--- src/rtl/mem_stream_reader_if.sv ---
// Bus bundle between the stream reader and the memory it drives plus the
// downstream consumer. The reader owns the master side; the memory and the
// consumer together form the slave side.
interface mem_stream_reader_if #(
    parameter int DATA_W = 4,
    parameter int ADDR_W = 5
);
    // memory port: combinational read of mem_r_data from mem_addr
    logic [ADDR_W-1:0] mem_addr;
    logic              mem_wr_en;
    logic [DATA_W-1:0] mem_w_data;
    logic [DATA_W-1:0] mem_r_data;

    // valid/ready stream of read words
    logic [DATA_W-1:0] out_data;
    logic              out_valid;
    logic              out_ready;

    modport master (
        output mem_addr,
        output mem_wr_en,
        output mem_w_data,
        input  mem_r_data,
        output out_data,
        output out_valid,
        input  out_ready
    );

    modport slave (
        input  mem_addr,
        input  mem_wr_en,
        input  mem_w_data,
        output mem_r_data,
        input  out_data,
        input  out_valid,
        output out_ready
    );
endinterface

--- src/rtl/mem_stream_reader.sv ---
// Burst initiator for a single-port memory: sweeps len words from base_addr,
// either streaming the read words out on a valid/ready port or writing a fill
// value to every address. One burst at a time; all outputs registered.
//
//   state | meaning
//   ------+-------------------------------------------------------------
//   IDLE  | waiting for start; start/mode/base/len/fill sampled here
//   RD    | reading: capture word into out_data, hold until accepted
//   WR    | clearing: one write of fill per cycle
//   FIN   | burst complete; done pulses for this single cycle
module mem_stream_reader #(
    parameter int DATA_W = 4,
    parameter int ADDR_W = 5
) (
    input  logic              clk,
    input  logic              reset,
    input  logic              start,
    input  logic              clr_mode,
    input  logic [ADDR_W-1:0] base_addr,
    input  logic [ADDR_W:0]   len,
    input  logic [DATA_W-1:0] fill_data,
    output logic              busy,
    output logic              done,
    mem_stream_reader_if.master bus
);

    typedef enum logic [1:0] {IDLE, RD, WR, FIN} state_t;

    localparam logic [ADDR_W:0] REM_ONE  = (ADDR_W+1)'(1);
    localparam logic [ADDR_W:0] REM_ZERO = '0;

    state_t            state_q, state_d;
    // mem_addr doubles as the sweep pointer; it wraps naturally at 2**ADDR_W
    logic [ADDR_W-1:0] mem_addr_q, mem_addr_d;
    logic              mem_wr_en_q, mem_wr_en_d;
    logic [DATA_W-1:0] mem_w_data_q, mem_w_data_d;
    logic [DATA_W-1:0] out_data_q, out_data_d;
    logic              out_valid_q, out_valid_d;
    // words still to be written (WR) or still to be captured (RD)
    logic [ADDR_W:0]   remaining_q, remaining_d;
    logic              busy_q, busy_d;
    logic              done_q, done_d;
    logic              capture;

    // next-state and next-output logic for the burst FSM
    always_comb begin
        state_d      = state_q;
        mem_addr_d   = mem_addr_q;
        mem_wr_en_d  = mem_wr_en_q;
        mem_w_data_d = mem_w_data_q;
        out_data_d   = out_data_q;
        out_valid_d  = out_valid_q;
        remaining_d  = remaining_q;
        capture      = 1'b0;

        case (state_q)
            IDLE: begin
                if (start) begin
                    mem_addr_d   = base_addr;
                    remaining_d  = len;
                    mem_w_data_d = fill_data;
                    if (len == REM_ZERO) begin
                        state_d = FIN;
                    end else if (clr_mode) begin
                        // first write lands on the very next edge
                        state_d     = WR;
                        mem_wr_en_d = 1'b1;
                    end else begin
                        state_d = RD;
                    end
                end
            end

            WR: begin
                mem_addr_d  = mem_addr_q + 1'b1;
                remaining_d = remaining_q - 1'b1;
                if (remaining_q == REM_ONE) begin
                    state_d     = FIN;
                    mem_wr_en_d = 1'b0;
                end
            end

            RD: begin
                capture = (remaining_q != REM_ZERO) &&
                          (!out_valid_q || bus.out_ready);
                if (capture) begin
                    out_data_d  = bus.mem_r_data;
                    out_valid_d = 1'b1;
                    mem_addr_d  = mem_addr_q + 1'b1;
                    remaining_d = remaining_q - 1'b1;
                end else if (out_valid_q && bus.out_ready) begin
                    out_valid_d = 1'b0;
                    // nothing left to capture, so this was the final word
                    if (remaining_q == REM_ZERO) begin
                        state_d = FIN;
                    end
                end
            end

            FIN: begin
                state_d = IDLE;
            end

            default: begin
                state_d = IDLE;
            end
        endcase

        busy_d = (state_d != IDLE);
        done_d = (state_d == FIN);
    end

    // state and registered outputs; reset abandons any burst in flight
    always_ff @(posedge clk or posedge reset) begin
        if (reset) begin
            state_q      <= IDLE;
            mem_addr_q   <= '0;
            mem_wr_en_q  <= 1'b0;
            mem_w_data_q <= '0;
            out_data_q   <= '0;
            out_valid_q  <= 1'b0;
            remaining_q  <= '0;
            busy_q       <= 1'b0;
            done_q       <= 1'b0;
        end else begin
            state_q      <= state_d;
            mem_addr_q   <= mem_addr_d;
            mem_wr_en_q  <= mem_wr_en_d;
            mem_w_data_q <= mem_w_data_d;
            out_data_q   <= out_data_d;
            out_valid_q  <= out_valid_d;
            remaining_q  <= remaining_d;
            busy_q       <= busy_d;
            done_q       <= done_d;
        end
    end

    assign bus.mem_addr   = mem_addr_q;
    assign bus.mem_wr_en  = mem_wr_en_q;
    assign bus.mem_w_data = mem_w_data_q;
    assign bus.out_data   = out_data_q;
    assign bus.out_valid  = out_valid_q;
    assign busy           = busy_q;
    assign done           = done_q;

endmodule

--- src/flat_wrapper.sv ---
// flat-port wrapper written by rule: the top's interface ports become plain ports
module mem_stream_reader_flat 
#(
    parameter int DATA_W = 4,
    parameter int ADDR_W = 5
)
  (clk, reset, start, clr_mode, base_addr, len, fill_data, busy, done, bus_mem_addr, bus_mem_wr_en, bus_mem_w_data, bus_mem_r_data, bus_out_data, bus_out_valid, bus_out_ready);
  mem_stream_reader_if #(.DATA_W(DATA_W), .ADDR_W(ADDR_W)) bus_i ();
  input  logic clk;
  input  logic reset;
  input  logic start;
  input  logic clr_mode;
  input  logic [ADDR_W-1:0] base_addr;
  input  logic [ADDR_W:0] len;
  input  logic [DATA_W-1:0] fill_data;
  output logic busy;
  output logic done;
  output wire logic [$bits(bus_i.mem_addr)-1:0] bus_mem_addr;
  output wire logic [$bits(bus_i.mem_wr_en)-1:0] bus_mem_wr_en;
  output wire logic [$bits(bus_i.mem_w_data)-1:0] bus_mem_w_data;
  input wire logic [$bits(bus_i.mem_r_data)-1:0] bus_mem_r_data;
  output wire logic [$bits(bus_i.out_data)-1:0] bus_out_data;
  output wire logic [$bits(bus_i.out_valid)-1:0] bus_out_valid;
  input wire logic [$bits(bus_i.out_ready)-1:0] bus_out_ready;
  assign bus_mem_addr = bus_i.mem_addr;
  assign bus_mem_wr_en = bus_i.mem_wr_en;
  assign bus_mem_w_data = bus_i.mem_w_data;
  assign bus_i.mem_r_data = bus_mem_r_data;
  assign bus_out_data = bus_i.out_data;
  assign bus_out_valid = bus_i.out_valid;
  assign bus_i.out_ready = bus_out_ready;
  mem_stream_reader #(.DATA_W(DATA_W), .ADDR_W(ADDR_W)) u_core (.clk(clk), .reset(reset), .start(start), .clr_mode(clr_mode), .base_addr(base_addr), .len(len), .fill_data(fill_data), .busy(busy), .done(done), .bus(bus_i));
endmodule
--- config.mk ---
export PLATFORM = ihp-sg13g2
export DESIGN_NAME = mem_stream_reader_flat
export DESIGN_NICKNAME = d
export VERILOG_FILES = /design/src/rtl/mem_stream_reader_if.sv /design/src/rtl/mem_stream_reader.sv /design/src/flat_wrapper.sv
export SDC_FILE = /design/constraint.sdc
export NUM_CORES = 1
export LEC_CHECK = 0
export CAP_MARGIN = 20
export CORE_MARGIN = 20
export CORE_UTILIZATION = 42
export CTS_CLUSTER_SIZE = 5
export DETAILED_ROUTE_END_ITERATION = 8
export DONT_BUFFER_PORTS = 1
export PLACE_DENSITY_LB_ADDON = 0.05
export SLEW_MARGIN = 20
export SYNTH_ARGS = -nofsm -noshare
export SYNTH_HDL_FRONTEND = slang
export SYNTH_SLANG_ARGS = --single-unit
--- constraint.sdc ---
create_clock -name clk -period 1.3 [get_ports clk]
set_input_delay 0.13 -clock clk [delete_from_list [all_inputs] [get_ports clk]]
set_output_delay 0.13 -clock clk [all_outputs]
set_load 0.02 [all_outputs]
--- ihp-sg13g2_excerpts/config.mk ---
# Excerpt of ihp-sg13g2/config.mk
# A value set with ?= is a default, which the design's own settings replace.
export DONT_USE_CELLS += \
sg13g2_lgcp_1 \
sg13g2_sighold \
sg13g2_slgcp_1 \
sg13g2_dfrbp_2
export IO_PLACER_V ?= Metal2
export IO_PLACER_H ?= Metal3
export CORE_MARGIN ?= 17.5
export PLACE_DENSITY ?= 0.65
export MIN_ROUTING_LAYER    ?= Metal2
export MAX_ROUTING_LAYER    ?= Metal5
--- ihp-sg13g2_excerpts/tech.lef ---
# Excerpt of ihp-sg13g2/lef/sg13g2_tech.lef
LAYER Metal1
  TYPE ROUTING ;
  DIRECTION HORIZONTAL ;
  PITCH 0.42 ;
  WIDTH 0.16 ;
END Metal1
LAYER Metal2
  TYPE ROUTING ;
  DIRECTION VERTICAL ;
  PITCH 0.48 ;
  WIDTH 0.20 ;
END Metal2
LAYER Metal3
  TYPE ROUTING ;
  DIRECTION HORIZONTAL ;
  PITCH 0.42 ;
  WIDTH 0.20 ;
END Metal3
LAYER Metal4
  TYPE ROUTING ;
  DIRECTION VERTICAL ;
  PITCH 0.48 ;
  WIDTH 0.20 ;
END Metal4
LAYER Metal5
  TYPE ROUTING ;
  DIRECTION HORIZONTAL ;
  PITCH 0.42 ;
  WIDTH 0.20 ;
END Metal5
# Excerpt of ihp-sg13g2/lef/sg13g2_stdcell.lef
SITE CoreSite
  CLASS CORE ;
  SIZE 0.48 BY 3.78 ;
END CoreSite
--- ihp-sg13g2_excerpts/setRC.tcl ---
# Excerpt of ihp-sg13g2/setRC.tcl
# kohm/um and pF/um, for estimates until the routed wires are extracted.
set_layer_rc -layer Metal2 -resistance 2.53519E-03 -capacitance 1.69121E-04
set_layer_rc -layer Metal3 -resistance 1.54329E-03 -capacitance 1.82832E-04
set_layer_rc -layer Metal4 -resistance 6.31424E-04 -capacitance 1.66454E-04
set_layer_rc -layer Metal5 -resistance 6.84051E-04 -capacitance 8.57431E-05
set_wire_rc -signal -resistance 2.07259E-03 -capacitance 1.73072E-04
set_wire_rc -clock -resistance 2.48603E-03 -capacitance 1.44812E-04
--- ihp-sg13g2_excerpts/cells.lib ---
/* An excerpt, not the whole library; the values are those that the flow read. It holds, for a
   selection of cell families, the type with the most total area after synthesis (run 1). Some cells
   of the worst setup path after synthesis (run 1) are included. Some of that path's arcs have their
   delay table, with only the index points near the path's slews and loads. Of an arc's conditions,
   only those that set its delay on the path are kept. The other tables are samples, cut to their
   first index points. Everything else is left out. */
/* ihp-sg13g2/lib/sg13g2_stdcell_typ_1p20V_25C.lib */
library (sg13g2_stdcell_typ_1p20V_25C) {
  delay_model : table_lookup;
  capacitive_load_unit (1,pf);
  leakage_power_unit : "1pW";
  time_unit : "1ns";
  voltage_unit : "1V";
  nom_temperature : 25;
  nom_voltage : 1.2;
  operating_conditions (sg13g2_stdcell_typ_1p20V_25C) {
    process : 1;
    temperature : 25;
    voltage : 1.2;
  }
  lu_table_template (TIMING_DELAY_7x7ds1) {
    variable_1 : input_net_transition;
    variable_2 : total_output_net_capacitance;
  }
  power_lut_template (passive_POWER_7x1ds1) {
    variable_1 : input_transition_time;
  }
  cell (sg13g2_a22oi_1) {
    area : 10.8486;
    cell_leakage_power : 138.865;
    pin (Y) {
      direction : "output";
      function : "!((A1*A2)+(B1*B2))";
      timing () {
        related_pin : "A2";
        timing_sense : negative_unate;
        timing_type : combinational;
        when : "(A1 * B1)";
        cell_fall (TIMING_DELAY_7x7ds1) {
          index_1 ("0.0186, 0.0966, 0.174");
          index_2 ("0.001, 0.0234, 0.039");
          values ( \
            "0.0483823, 0.143352, 0.207556", \
            "0.0785711, 0.180684, 0.24529", \
            "0.0991092, 0.213344, 0.280313" \
          );
        }
      }
    }
    pin (A1) {
      direction : "input";
      capacitance : 0.00310361;
      rise_capacitance : 0.00308057;
      fall_capacitance : 0.00312665;
    }
    pin (A2) {
      direction : "input";
      capacitance : 0.00309569;
      rise_capacitance : 0.00314706;
      fall_capacitance : 0.00304433;
    }
    pin (B1) {
      direction : "input";
      capacitance : 0.00303787;
      rise_capacitance : 0.00317505;
      fall_capacitance : 0.0029007;
    }
    pin (B2) {
      direction : "input";
      capacitance : 0.00301539;
      rise_capacitance : 0.00307879;
      fall_capacitance : 0.002952;
    }
  }
  cell (sg13g2_buf_8) {
    area : 23.5872;
    pin (X) {
      direction : "output";
      function : "A";
      timing () {
        related_pin : "A";
        timing_sense : positive_unate;
        timing_type : combinational;
        cell_rise (TIMING_DELAY_7x7ds1) {
          index_1 ("0.3294, 0.6408, 1.263");
          index_2 ("0.001, 0.1872");
          values ( \
            "0.153844, 0.234287", \
            "0.202884, 0.292883", \
            "0.269509, 0.377137" \
          );
        }
      }
    }
    pin (A) {
      direction : "input";
      capacitance : 0.00856578;
      rise_capacitance : 0.00870885;
      fall_capacitance : 0.00842272;
    }
  }
  cell (sg13g2_dfrbpq_1) {
    area : 48.9888;
    cell_leakage_power : 510.516;
    pin (Q) {
      direction : "output";
      function : "IQ";
      timing () {
        related_pin : "CLK";
        timing_sense : non_unate;
        timing_type : rising_edge;
        cell_rise (TIMING_DELAY_7x7ds1) {
          index_1 ("0.0186, 0.0966, 0.174");
          index_2 ("0.001, 0.0234, 0.039");
          values ( \
            "0.156312, 0.221556, 0.264872", \
            "0.193883, 0.259702, 0.303134", \
            "0.219552, 0.28525, 0.328671" \
          );
        }
      }
    }
    pin (CLK) {
      direction : "input";
      capacitance : 0.00276968;
      rise_capacitance : 0.00296935;
      fall_capacitance : 0.00253673;
      internal_power () {
        rise_power (passive_POWER_7x1ds1) {
          index_1 ("0.0186, 0.0966, 0.174");
          values ( \
            "0.0110468, 0.0106605, 0.0106869" \
          );
        }
      }
    }
    pin (D) {
      direction : "input";
      capacitance : 0.00141962;
      rise_capacitance : 0.00140953;
      fall_capacitance : 0.00142972;
    }
    pin (RESET_B) {
      direction : "input";
      capacitance : 0.00508666;
      rise_capacitance : 0.00509659;
      fall_capacitance : 0.00507838;
    }
    ff (IQ,IQN) {
      clear : "RESET_B'";
      clocked_on : "CLK";
      next_state : "D";
    }
  }
  cell (sg13g2_inv_1) {
    area : 5.4432;
    cell_leakage_power : 63.0032;
    pin (Y) {
      direction : "output";
      function : "!(A)";
    }
    pin (A) {
      direction : "input";
      capacitance : 0.00286745;
      rise_capacitance : 0.0029192;
      fall_capacitance : 0.00281571;
    }
  }
  cell (sg13g2_mux2_1) {
    area : 18.144;
    cell_leakage_power : 246.339;
    pin (X) {
      direction : "output";
      function : "(!S*A0)+(S*A1)";
    }
    pin (A0) {
      direction : "input";
      capacitance : 0.00278055;
      rise_capacitance : 0.00282301;
      fall_capacitance : 0.00273808;
    }
    pin (A1) {
      direction : "input";
      capacitance : 0.00288461;
      rise_capacitance : 0.0029269;
      fall_capacitance : 0.00284232;
    }
    pin (S) {
      direction : "input";
      capacitance : 0.00505031;
      rise_capacitance : 0.00509659;
      fall_capacitance : 0.00500403;
    }
  }
  cell (sg13g2_o21ai_1) {
    area : 9.072;
    cell_leakage_power : 126.64;
    pin (Y) {
      direction : "output";
      function : "!((A1+A2)*B1)";
      timing () {
        related_pin : "B1";
        timing_sense : negative_unate;
        timing_type : combinational;
        when : "(!A1 * A2)";
        cell_rise (TIMING_DELAY_7x7ds1) {
          index_1 ("0.0186, 0.0966");
          index_2 ("0.001, 0.0234");
          values ( \
            "0.0262113, 0.103863", \
            "0.049992, 0.147256" \
          );
        }
      }
    }
    pin (A1) {
      direction : "input";
      capacitance : 0.00337155;
      rise_capacitance : 0.00346418;
      fall_capacitance : 0.00327892;
    }
    pin (A2) {
      direction : "input";
      capacitance : 0.0033406;
      rise_capacitance : 0.00352754;
      fall_capacitance : 0.00315366;
    }
    pin (B1) {
      direction : "input";
      capacitance : 0.00320963;
      rise_capacitance : 0.00329962;
      fall_capacitance : 0.00311964;
    }
  }
  cell (sg13g2_xor2_1) {
    area : 14.5152;
    pin (X) {
      direction : "output";
      function : "(A^B)";
      timing () {
        related_pin : "A";
        timing_sense : positive_unate;
        timing_type : combinational;
        when : "!B";
        cell_rise (TIMING_DELAY_7x7ds1) {
          index_1 ("0.0966, 0.174, 0.3294");
          index_2 ("0.0234, 0.039");
          values ( \
            "0.241829, 0.332504", \
            "0.266107, 0.356604", \
            "0.302101, 0.392365" \
          );
        }
      }
    }
    pin (A) {
      direction : "input";
      capacitance : 0.00574527;
      rise_capacitance : 0.00581365;
      fall_capacitance : 0.00567688;
    }
    pin (B) {
      direction : "input";
      capacitance : 0.00513561;
      rise_capacitance : 0.00521677;
      fall_capacitance : 0.00505445;
    }
  }
}
# The excerpt's cells in the synthesized netlist (run 1)
# synth_cells_by_type
cell,n,total_area_um2
dfrbpq_1,25,1224.7
o21ai_1,26,235.9
mux2_1,9,163.3
inv_1,20,108.9
a22oi_1,8,86.8
buf_8,2,47.2
xor2_1,1,14.5
other types (19),56,589.7
total,147,2470.9

# Worst setup path after synthesis (run 1), arc by arc
# OpenSTA, ideal clock, no wires.
# synth_path_start
path_type,reg2reg
launch_clk_at_ns,0.0000
# synth_arcs
cell,pins,edge_in_out,input_slew_ns,fanout,output_load_pF,arc_delay_ns,t_out_ns
dfrbpq_1,CLK -> Q,rise -> rise,0.0000,7,0.0249,0.2166,0.2166
xor2_1,A -> X,rise -> rise,0.1090,8,0.0380,0.3308,0.5474
buf_8,A -> X,rise -> rise,0.3385,10,0.0312,0.1684,0.7157
nand3_1,B -> Y,rise -> fall,0.0432,1,0.0031,0.0746,0.7903
o21ai_1,B1 -> Y,fall -> rise,0.0667,1,0.0032,0.0495,0.8398
a22oi_1,A2 -> Y,rise -> fall,0.0703,1,0.0014,0.0703,0.9101
# synth_capture
arrival_time_ns,0.9101
t_required_ns,1.1738
setup_slack_ns,0.2637

==> results of run 1 <==
-- kinds of logic (layout without fill, tap and decap cells) --
group | Yosys count | in the layout | share of synthesized area (%)
AOI/OAI and AO/OA | 42 | 42 | 17.3
xor gates and xnor gates | 1 | 1 | 0.587
buffers and inverters | 25 | 47 | 8.08
DFF | 25 | 25 | 49.6
muxes | 9 | 9 | 6.61
and+or+nand+nor | 45 | 45 | 17.8
-- cell usage after synthesis --
library cell  count
or2_1             2
a22oi_1           8
nand2_1           6
nand4_1           2
mux2_1            9
nand3b_1          1
nand2b_1          3
xor2_1            1
a221oi_1          4
buf_4             3
inv_1            20
and4_1            1
or4_1             3
dfrbpq_1         25
nor3_1            4
nor2_1            7
a21o_1            3
nor4_2            1
buf_8             2
nor4_1            1
and2_1            2
a21oi_1           1
nand3_1           9
nor2_2            1
o21ai_1          26
nand2b_2          2
-- registers in the layout, indices dropped and copies added, names as in the netlist --
signal                 cells
u_core.state_q             2
u_core.done                1
u_core.bus.mem_w_data      4
u_core.bus.mem_wr_en       1
u_core.bus.mem_addr        5
u_core.busy                1
u_core.bus.out_data        4
u_core.remaining_q         6
u_core.bus.out_valid       1
-- per-layer routing --
metal	GRT usage, %	share of wire (%)	vias to the layer above
Metal5	0	0	-
Metal4	0	1.0	0
Metal3	8.28	47	12
Metal2	12.6	52	519
Metal1	-	-	584
-- cells in the final DEF (no fill, tap or decap) --
master / synthesis / final
buf_4: 3 / 5
a22oi_1: 8 / 8
nand2b_1: 3 / 3
o21ai_1: 26 / 26
nor4_2: 1 / 1
or2_1: 2 / 2
nor3_1: 4 / 4
nand3_1: 9 / 9
nand2b_2: 2 / 2
buf_2: 0 / 4
a21o_1: 3 / 3
nand3b_1: 1 / 1
or4_1: 3 / 3
buf_1: 0 / 15
mux2_1: 9 / 9
inv_1: 20 / 23
xor2_1: 1 / 1
dfrbpq_1: 25 / 25
nor2_1: 7 / 7
and4_1: 1 / 1
a221oi_1: 4 / 4
a21oi_1: 1 / 1
nor4_1: 1 / 1
nand4_1: 2 / 2
nand2_1: 6 / 6
nor2_2: 1 / 1
and2_1: 2 / 2
-- power by group --
| part | internal [uW] | switching, uW |
|---|---|---|
| Sequential | 1520 | 346 |
| Combinational | 372 | 440 |
| Clock | 149 | 170 |
-- through the flow --
stage	setup TNS, ns	area (sq um)	std cells	util (%)	worst slack, ns
after global routing	-0.00340	2610	169	47.7	-0.00340
after detailed placement	0	2490	156	45.4	0.0680
after CTS	0	2580	164	47.0	0.0503
final	0	2610	169	47.7	0.0835
after floorplan	0	2470	147	-	0.264
after global placement	0	2490	156	45.4	0.147
-- worst min-delay path by stage --
stage,startpoint,to,slack [ns],depth (start not counted)
detailed placement,fill_data[0],u_core.bus.mem_w_data[0]$_DFFE_PP0P_,0.26,1
global route,fill_data[0],u_core.bus.mem_w_data[0]$_DFFE_PP0P_,0.05,1
floorplan,bus_mem_r_data[0],u_core.bus.out_data[0]$_DFFE_PP0P_,0.26,1
global placement,bus_mem_r_data[1],u_core.bus.out_data[1]$_DFFE_PP0P_,0.26,1
finish,fill_data[0],u_core.bus.mem_w_data[0]$_DFFE_PP0P_,0.06,1
CTS,fill_data[0],u_core.bus.mem_w_data[0]$_DFFE_PP0P_,0.05,1
-- critical path, delay by kind of cell, from the launching register on --
family,cells,cell delay [ns]
and+or+nand+nor,2,0.39
buffers and inverters,2,0.23
DFF,1,0.25
AOI/OAI and AO/OA,2,0.21
-- final cells by class --
cell class	instances	share of cell area (%)
flip-flops and latches	25	46.8
clock buffers	5	2.78
inverters	20	4.16
clock inverters	3	0.625
multi-input cells	97	40.0
repair buffers	19	5.55
==> flow_summary_export.csv, run 1 <==
group,metric,value,unit
global_route,grt_pass1_wl,7620,um
routing,viasPerCell,6.60,
layout,multi_input_area,1050,sq um
synthesis,synth_cell_types,26,
layout,seq_area,1220,sq um
timing,min_period_over_period,93.6,%
synthesis,synth-seq-area-share,49.6,%
layout,nFillCells,337,
global_route,overflow,0,
cts,numCtsBuffers,5,
pwr,ir_drop,0.00637,V
global_route,first_global_vias,1136,
cts,cts_root_buffer,"buf_4",
synthesis,netlist.top_cell.by_area,"dfrbpq_1",
floorplanning,ios,41,
global_route,track_usage,5.08,%
timing,skew,0.00854,ns
cts,clock_sinks,25,
cts,cts_resized,0,
cts,cts_tree,"done",
cts,h-tree-depth,2,
pwr,power_density,1150,nW/um^2
layout,areaGrowthSynthToFinish,5.80,%
timing,whs,0.0626,ns
status,status,"finished clean",
place,gp_congestion,0.509,
worst_setup_path,critical-path-slowest-cell,"dfrbpq_1",
routing,routed-wl-metal3,2340,um
synthesis,synth_nets,171,
worst_setup_path,critical_path_arrival,1.28,ns
routing,wl_per_cell,29.5,um
routing,routed_wl,4990,um
worst_setup_path,crit_top_cell,"a221oi_1",
place,dpl.hpwl,3970,um
timing,min_period,1.22,ns
synthesis,synth_area,2470,sq um
run,drv_cap,0,
floorplanning,core_area,5480,sq um
hold_path,min_path_type,"input port to flip-flop",
worst_setup_path,cp_max_fo,7,
layout,finish.net_count,192,
routing,postRouteAntennaNets,0,
timing,worstMarginPinSlew,0.248,ns
routing,dr_wl_metal4,52,um
timing,slew_viol_final,0,
cts,path_clk_slew,0.05,ns
floorplanning,num_tap_cells,0,
worst_setup_path,crit_type,"flip-flop to flip-flop",
synthesis,syn_inst,147,
cts,clk_latency,0.20,ns
worst_setup_path,start_kind,"flip-flop",
timing,drv_fanout,0,
floorplanning,die_area,13600,sq um
layout,drive_gt1_share,7.69,%
floorplanning,chipWidth,117,um
worst_setup_path,rrSetupSlack,0.08,ns
worst_setup_path,setup.worst_path.end_class,"flip-flop",
routing,wl_metal2,2600,um
cts,cts_setup_buffers,0,
cts,clockBufferDepth,2,
synthesis,ys_seq_elements,25,
worst_setup_path,critical_path.endpoint,"u_core.remaining_q[0]$_DFFE_PP0P_",
global_route,antenna_found_initial,0,
routing,dr.pass1.iters,4,
routing,drcViolationCount,0,
floorplanning,rows,19,
routing,via_count,1115,
pwr,total_power,3000,uW
timing,max_slew_margin,90.1,%
timing,finalSetupViolCount,0,
routing,first_iter_violations,50,
layout,n_antenna_cell,0,
global_route,grt_max_degree,9,
timing,fmax,822,MHz
worst_setup_path,startpoint,"u_core.remaining_q[1]$_DFFE_PP0P_",
worst_setup_path,required,1.36,ns
synthesis,yosysWarnings,1,
floorplanning,start_util,45.1,%
synthesis,synth_area_per_cell,16.8,sq um
worst_setup_path,critPathMaxStageDelay,0.25,ns
cts,postCtsHoldBufs,0,
floorplanning,fp.dieH,117,um
synthesis,synthTopCellsByArea,"dfrbpq_1 50%, o21ai_1 9.5%, mux2_1 6.6%",
worst_setup_path,r2r_end,"u_core.remaining_q[0]$_DFFE_PP0P_",
synthesis,synth_top_cell_area_share,49.6,%
place,io_buffers,0,
worst_setup_path,crit_chain,"nor4_2 > a221oi_1 > buf_2 > buf_1 > nor3_1 > a221oi_1",
pwr,p_leak,0.187,uW
worst_setup_path,reg2reg_from,"u_core.remaining_q[1]$_DFFE_PP0P_",
timing,hold_violations,0,
worst_setup_path,reg2reg_depth,6,
Note: power is estimated with default switching activity, not from simulation.
==> run 2, diff against run 1 <==
--- a/config.mk
+++ b/config.mk
@@ -7,7 +7,7 @@
 export LEC_CHECK = 0
 export CAP_MARGIN = 20
 export CORE_MARGIN = 20
-export CORE_UTILIZATION = 42
+export CORE_UTILIZATION = 60
 export CTS_CLUSTER_SIZE = 5
 export DETAILED_ROUTE_END_ITERATION = 8
 export DONT_BUFFER_PORTS = 1
==> constraint.sdc (replaced) <==
create_clock -name clk -period 1.5 [get_ports clk]
set_input_delay 0.15 -clock clk [delete_from_list [all_inputs] [get_ports clk]]
set_output_delay 0.15 -clock clk [all_outputs]
set_load 0.02 [all_outputs]
==> run 2 against run 1 <==
Against the previous run:
- flip-flop and latch count did not move
- power fell by 16%
- clock-buffer cell count did not move
- non-clock buffer count fell by 7
- cell area fell by 3.2%
- setup slack improved by 0.050 ns
- final cell count fell by 4.1%
- sequential share of layout area rose by 1.5 points
- clock power fell by 33%
- via count fell by 2.4%
- global-route usage rose by 0.92 points
- critical endpoint is now u_core.bus.mem_addr[2]$_DFFE_PP0P_
- largest cell class unchanged
- highest routed layer unchanged
- largest power group unchanged
==> flow_summary_export.csv, run 2 (synthesized netlist as in run 1, its figures left out) <==
group,metric,value,unit
global_route,grt_max_degree,9,
layout,top_register,"u_core.remaining_q",
global_route,busiest_layer,"Metal2",
place,dpl.hpwl,3690,um
run,drv_cap,0,
floorplanning,rows,16,
layout,multi_input_area,1050,sq um
cts,cts_root_buffer,"buf_2",
timing,min_period_over_period,91.1,%
pwr,power_density,992,nW/um^2
timing,min_period,1.37,ns
cts,clockBufferDepth,2,
floorplanning,die_area,10900,sq um
floorplanning,ios,41,
floorplanning,chipWidth,104,um
timing,finalSetupViolCount,0,
worst_setup_path,cp_max_fo,8,
cts,path_clk_slew,0.08,ns
place,gp_congestion,0.516,
worst_setup_path,critPathMaxStageDelay,0.25,ns
global_route,use_metal2,16.3,%
cts,cts_setup_buffers,0,
hold_path,min_path_type,"input port to flip-flop",
timing,skew,0.00994,ns
cts,clk_latency,0.21,ns
timing,finalSetupTns,0,ns
floorplanning,num_tap_cells,0,
worst_setup_path,crit_chain,"nand2b_2 > a221oi_1 > buf_1 > buf_1 > o21ai_1 > a22oi_1",
layout,layout_commonest_cell,"o21ai_1",
worst_setup_path,setup.worst_path.end_class,"flip-flop",
layout,n_antenna_cell,0,
place,dpl_cell_area,2470,sq um
timing,drv_fanout,0,
global_route,grtUsagemetal3,8.75,%
layout,largest_reg_flops,6,
routing,first_iter_violations,97,
timing,max_slew_margin,90.2,%
place,io_buffers,0,
global_route,antenna_found_initial,0,
pwr,p_leak,0.0941,uW
layout,fin_area,2530,sq um
worst_setup_path,rrSetupSlack,0.13,ns
global_route,overflow,0,
global_route,track_usage,6.00,%
layout,areaGrowthSynthToFinish,2.42,%
worst_setup_path,required,1.57,ns
routing,dr.pass1.iters,4,
routing,viasPerCell,6.72,
layout,seq_area,1220,sq um
worst_setup_path,crit_type,"flip-flop to flip-flop",
layout,finish.net_count,185,
routing,wl_per_cell,28.4,um
floorplanning,core_area,3860,sq um
routing,drcViolationCount,0,
timing,worstMarginPinSlew,0.245,ns
layout,final_cell_mix,"26 x o21ai_1, 25 x dfrbpq_1, 23 x inv_1, 11 x buf_1",
floorplanning,fp.dieH,104,um
timing,hold_violations,0,
worst_setup_path,critical_path_arrival,1.44,ns
timing,slew_viol_final,0,
routing,via_count,1088,
cts,clock_sinks,25,
floorplanning,start_util,64.0,%
cts,cts_resized,0,
cts,postCtsHoldBufs,0,
global_route,grtUsagemetal4,0,%
cts,cts_tree,"done",
worst_setup_path,crit_family,"buffers and inverters",
status,status,"finished clean",
layout,nFillCells,198,
timing,rsz0062_at_grt,"no",
global_route,first_global_vias,1039,
routing,routed_wl,4600,um
worst_setup_path,cp_num_buf_inv,2,
worst_setup_path,crit_top_cell,"buf_1",
layout,drive_gt1_share,6.17,%
cts,numCtsBuffers,5,
routing,postRouteAntennaNets,0,
timing,fmax,732,MHz
cts,h-tree-depth,2,
pwr,ir_drop,0.00516,V
global_route,grt_pass1_wl,7010,um
worst_setup_path,critical-path-slowest-cell,"dfrbpq_1",
worst_setup_path,start_kind,"flip-flop",
[run 2: changes by cell type in the layout (fill, tap and decap cells not counted)]
cell and delta:
buf_4 -5, buf_1 -4, buf_2 +2
[run 2: worst register-to-register path, stage by stage, from the launching register on]
cell      delay, ns
dfrbpq_1       0.25
nand2b_2       0.19
a221oi_1       0.15
buf_1          0.20
buf_1          0.23
o21ai_1        0.12
a22oi_1        0.10
[run 2: path summary, 6_finish.rpt]
| path | from | endpoint | cells past startpoint |
|---|---|---|---|
| max reg2reg | u_core.state_q[1]$_DFF_PP0_ | u_core.bus.mem_addr[2]$_DFFE_PP0P_ | 6 |
| max in group asynchronous | reset | u_core.bus.mem_wr_en$_DFFE_PP0P_ | 3 |
| min | fill_data[1] | u_core.bus.mem_w_data[1]$_DFFE_PP0P_ | 1 |
| min in group asynchronous | reset | u_core.bus.out_data[2]$_DFFE_PP0P_ | 1 |
| max | u_core.state_q[1]$_DFF_PP0_ | u_core.bus.mem_addr[2]$_DFFE_PP0P_ | 6 |
| min reg2reg | u_core.remaining_q[5]$_DFFE_PP0P_ | u_core.remaining_q[5]$_DFFE_PP0P_ | 2 |
[run 2: report_power, final]
group          switching (uW)  total (uW)  internal, uW
registers                 323        1640          1310
logic                     354         662           308
clock network             140         214          73.2
[run 2: through the flow]
step                power (uW)  worst slack (ns)  cells  utilization (%)  hold slack [ns]
floorplan                 2170             0.464    147                -            0.279
global placement          2290             0.252    154             64.0            0.282
detailed placement        2310             0.202    154             64.0            0.286
CTS                       2520             0.158    162             65.6           0.0709
global route              2650            0.0123    162             65.6           0.0544
finish                    2510             0.134    162             65.6           0.0778
[run 2: per-layer routing]
metal,share of wire [%],wire length [um],up-vias
Metal5,0,0,-
Metal4,3.2,149,0
Metal3,42,1940,34
Metal2,55,2510,486
Metal1,-,-,568
[run 2: cell type report]
type                       count  area share (%)
sequential                    25            48.4
timing repair buffer          12            3.51
clock buffer                   5            1.79
inverter                      20            4.30
multi-input combinational     97            41.4
clock inverter                 3           0.645
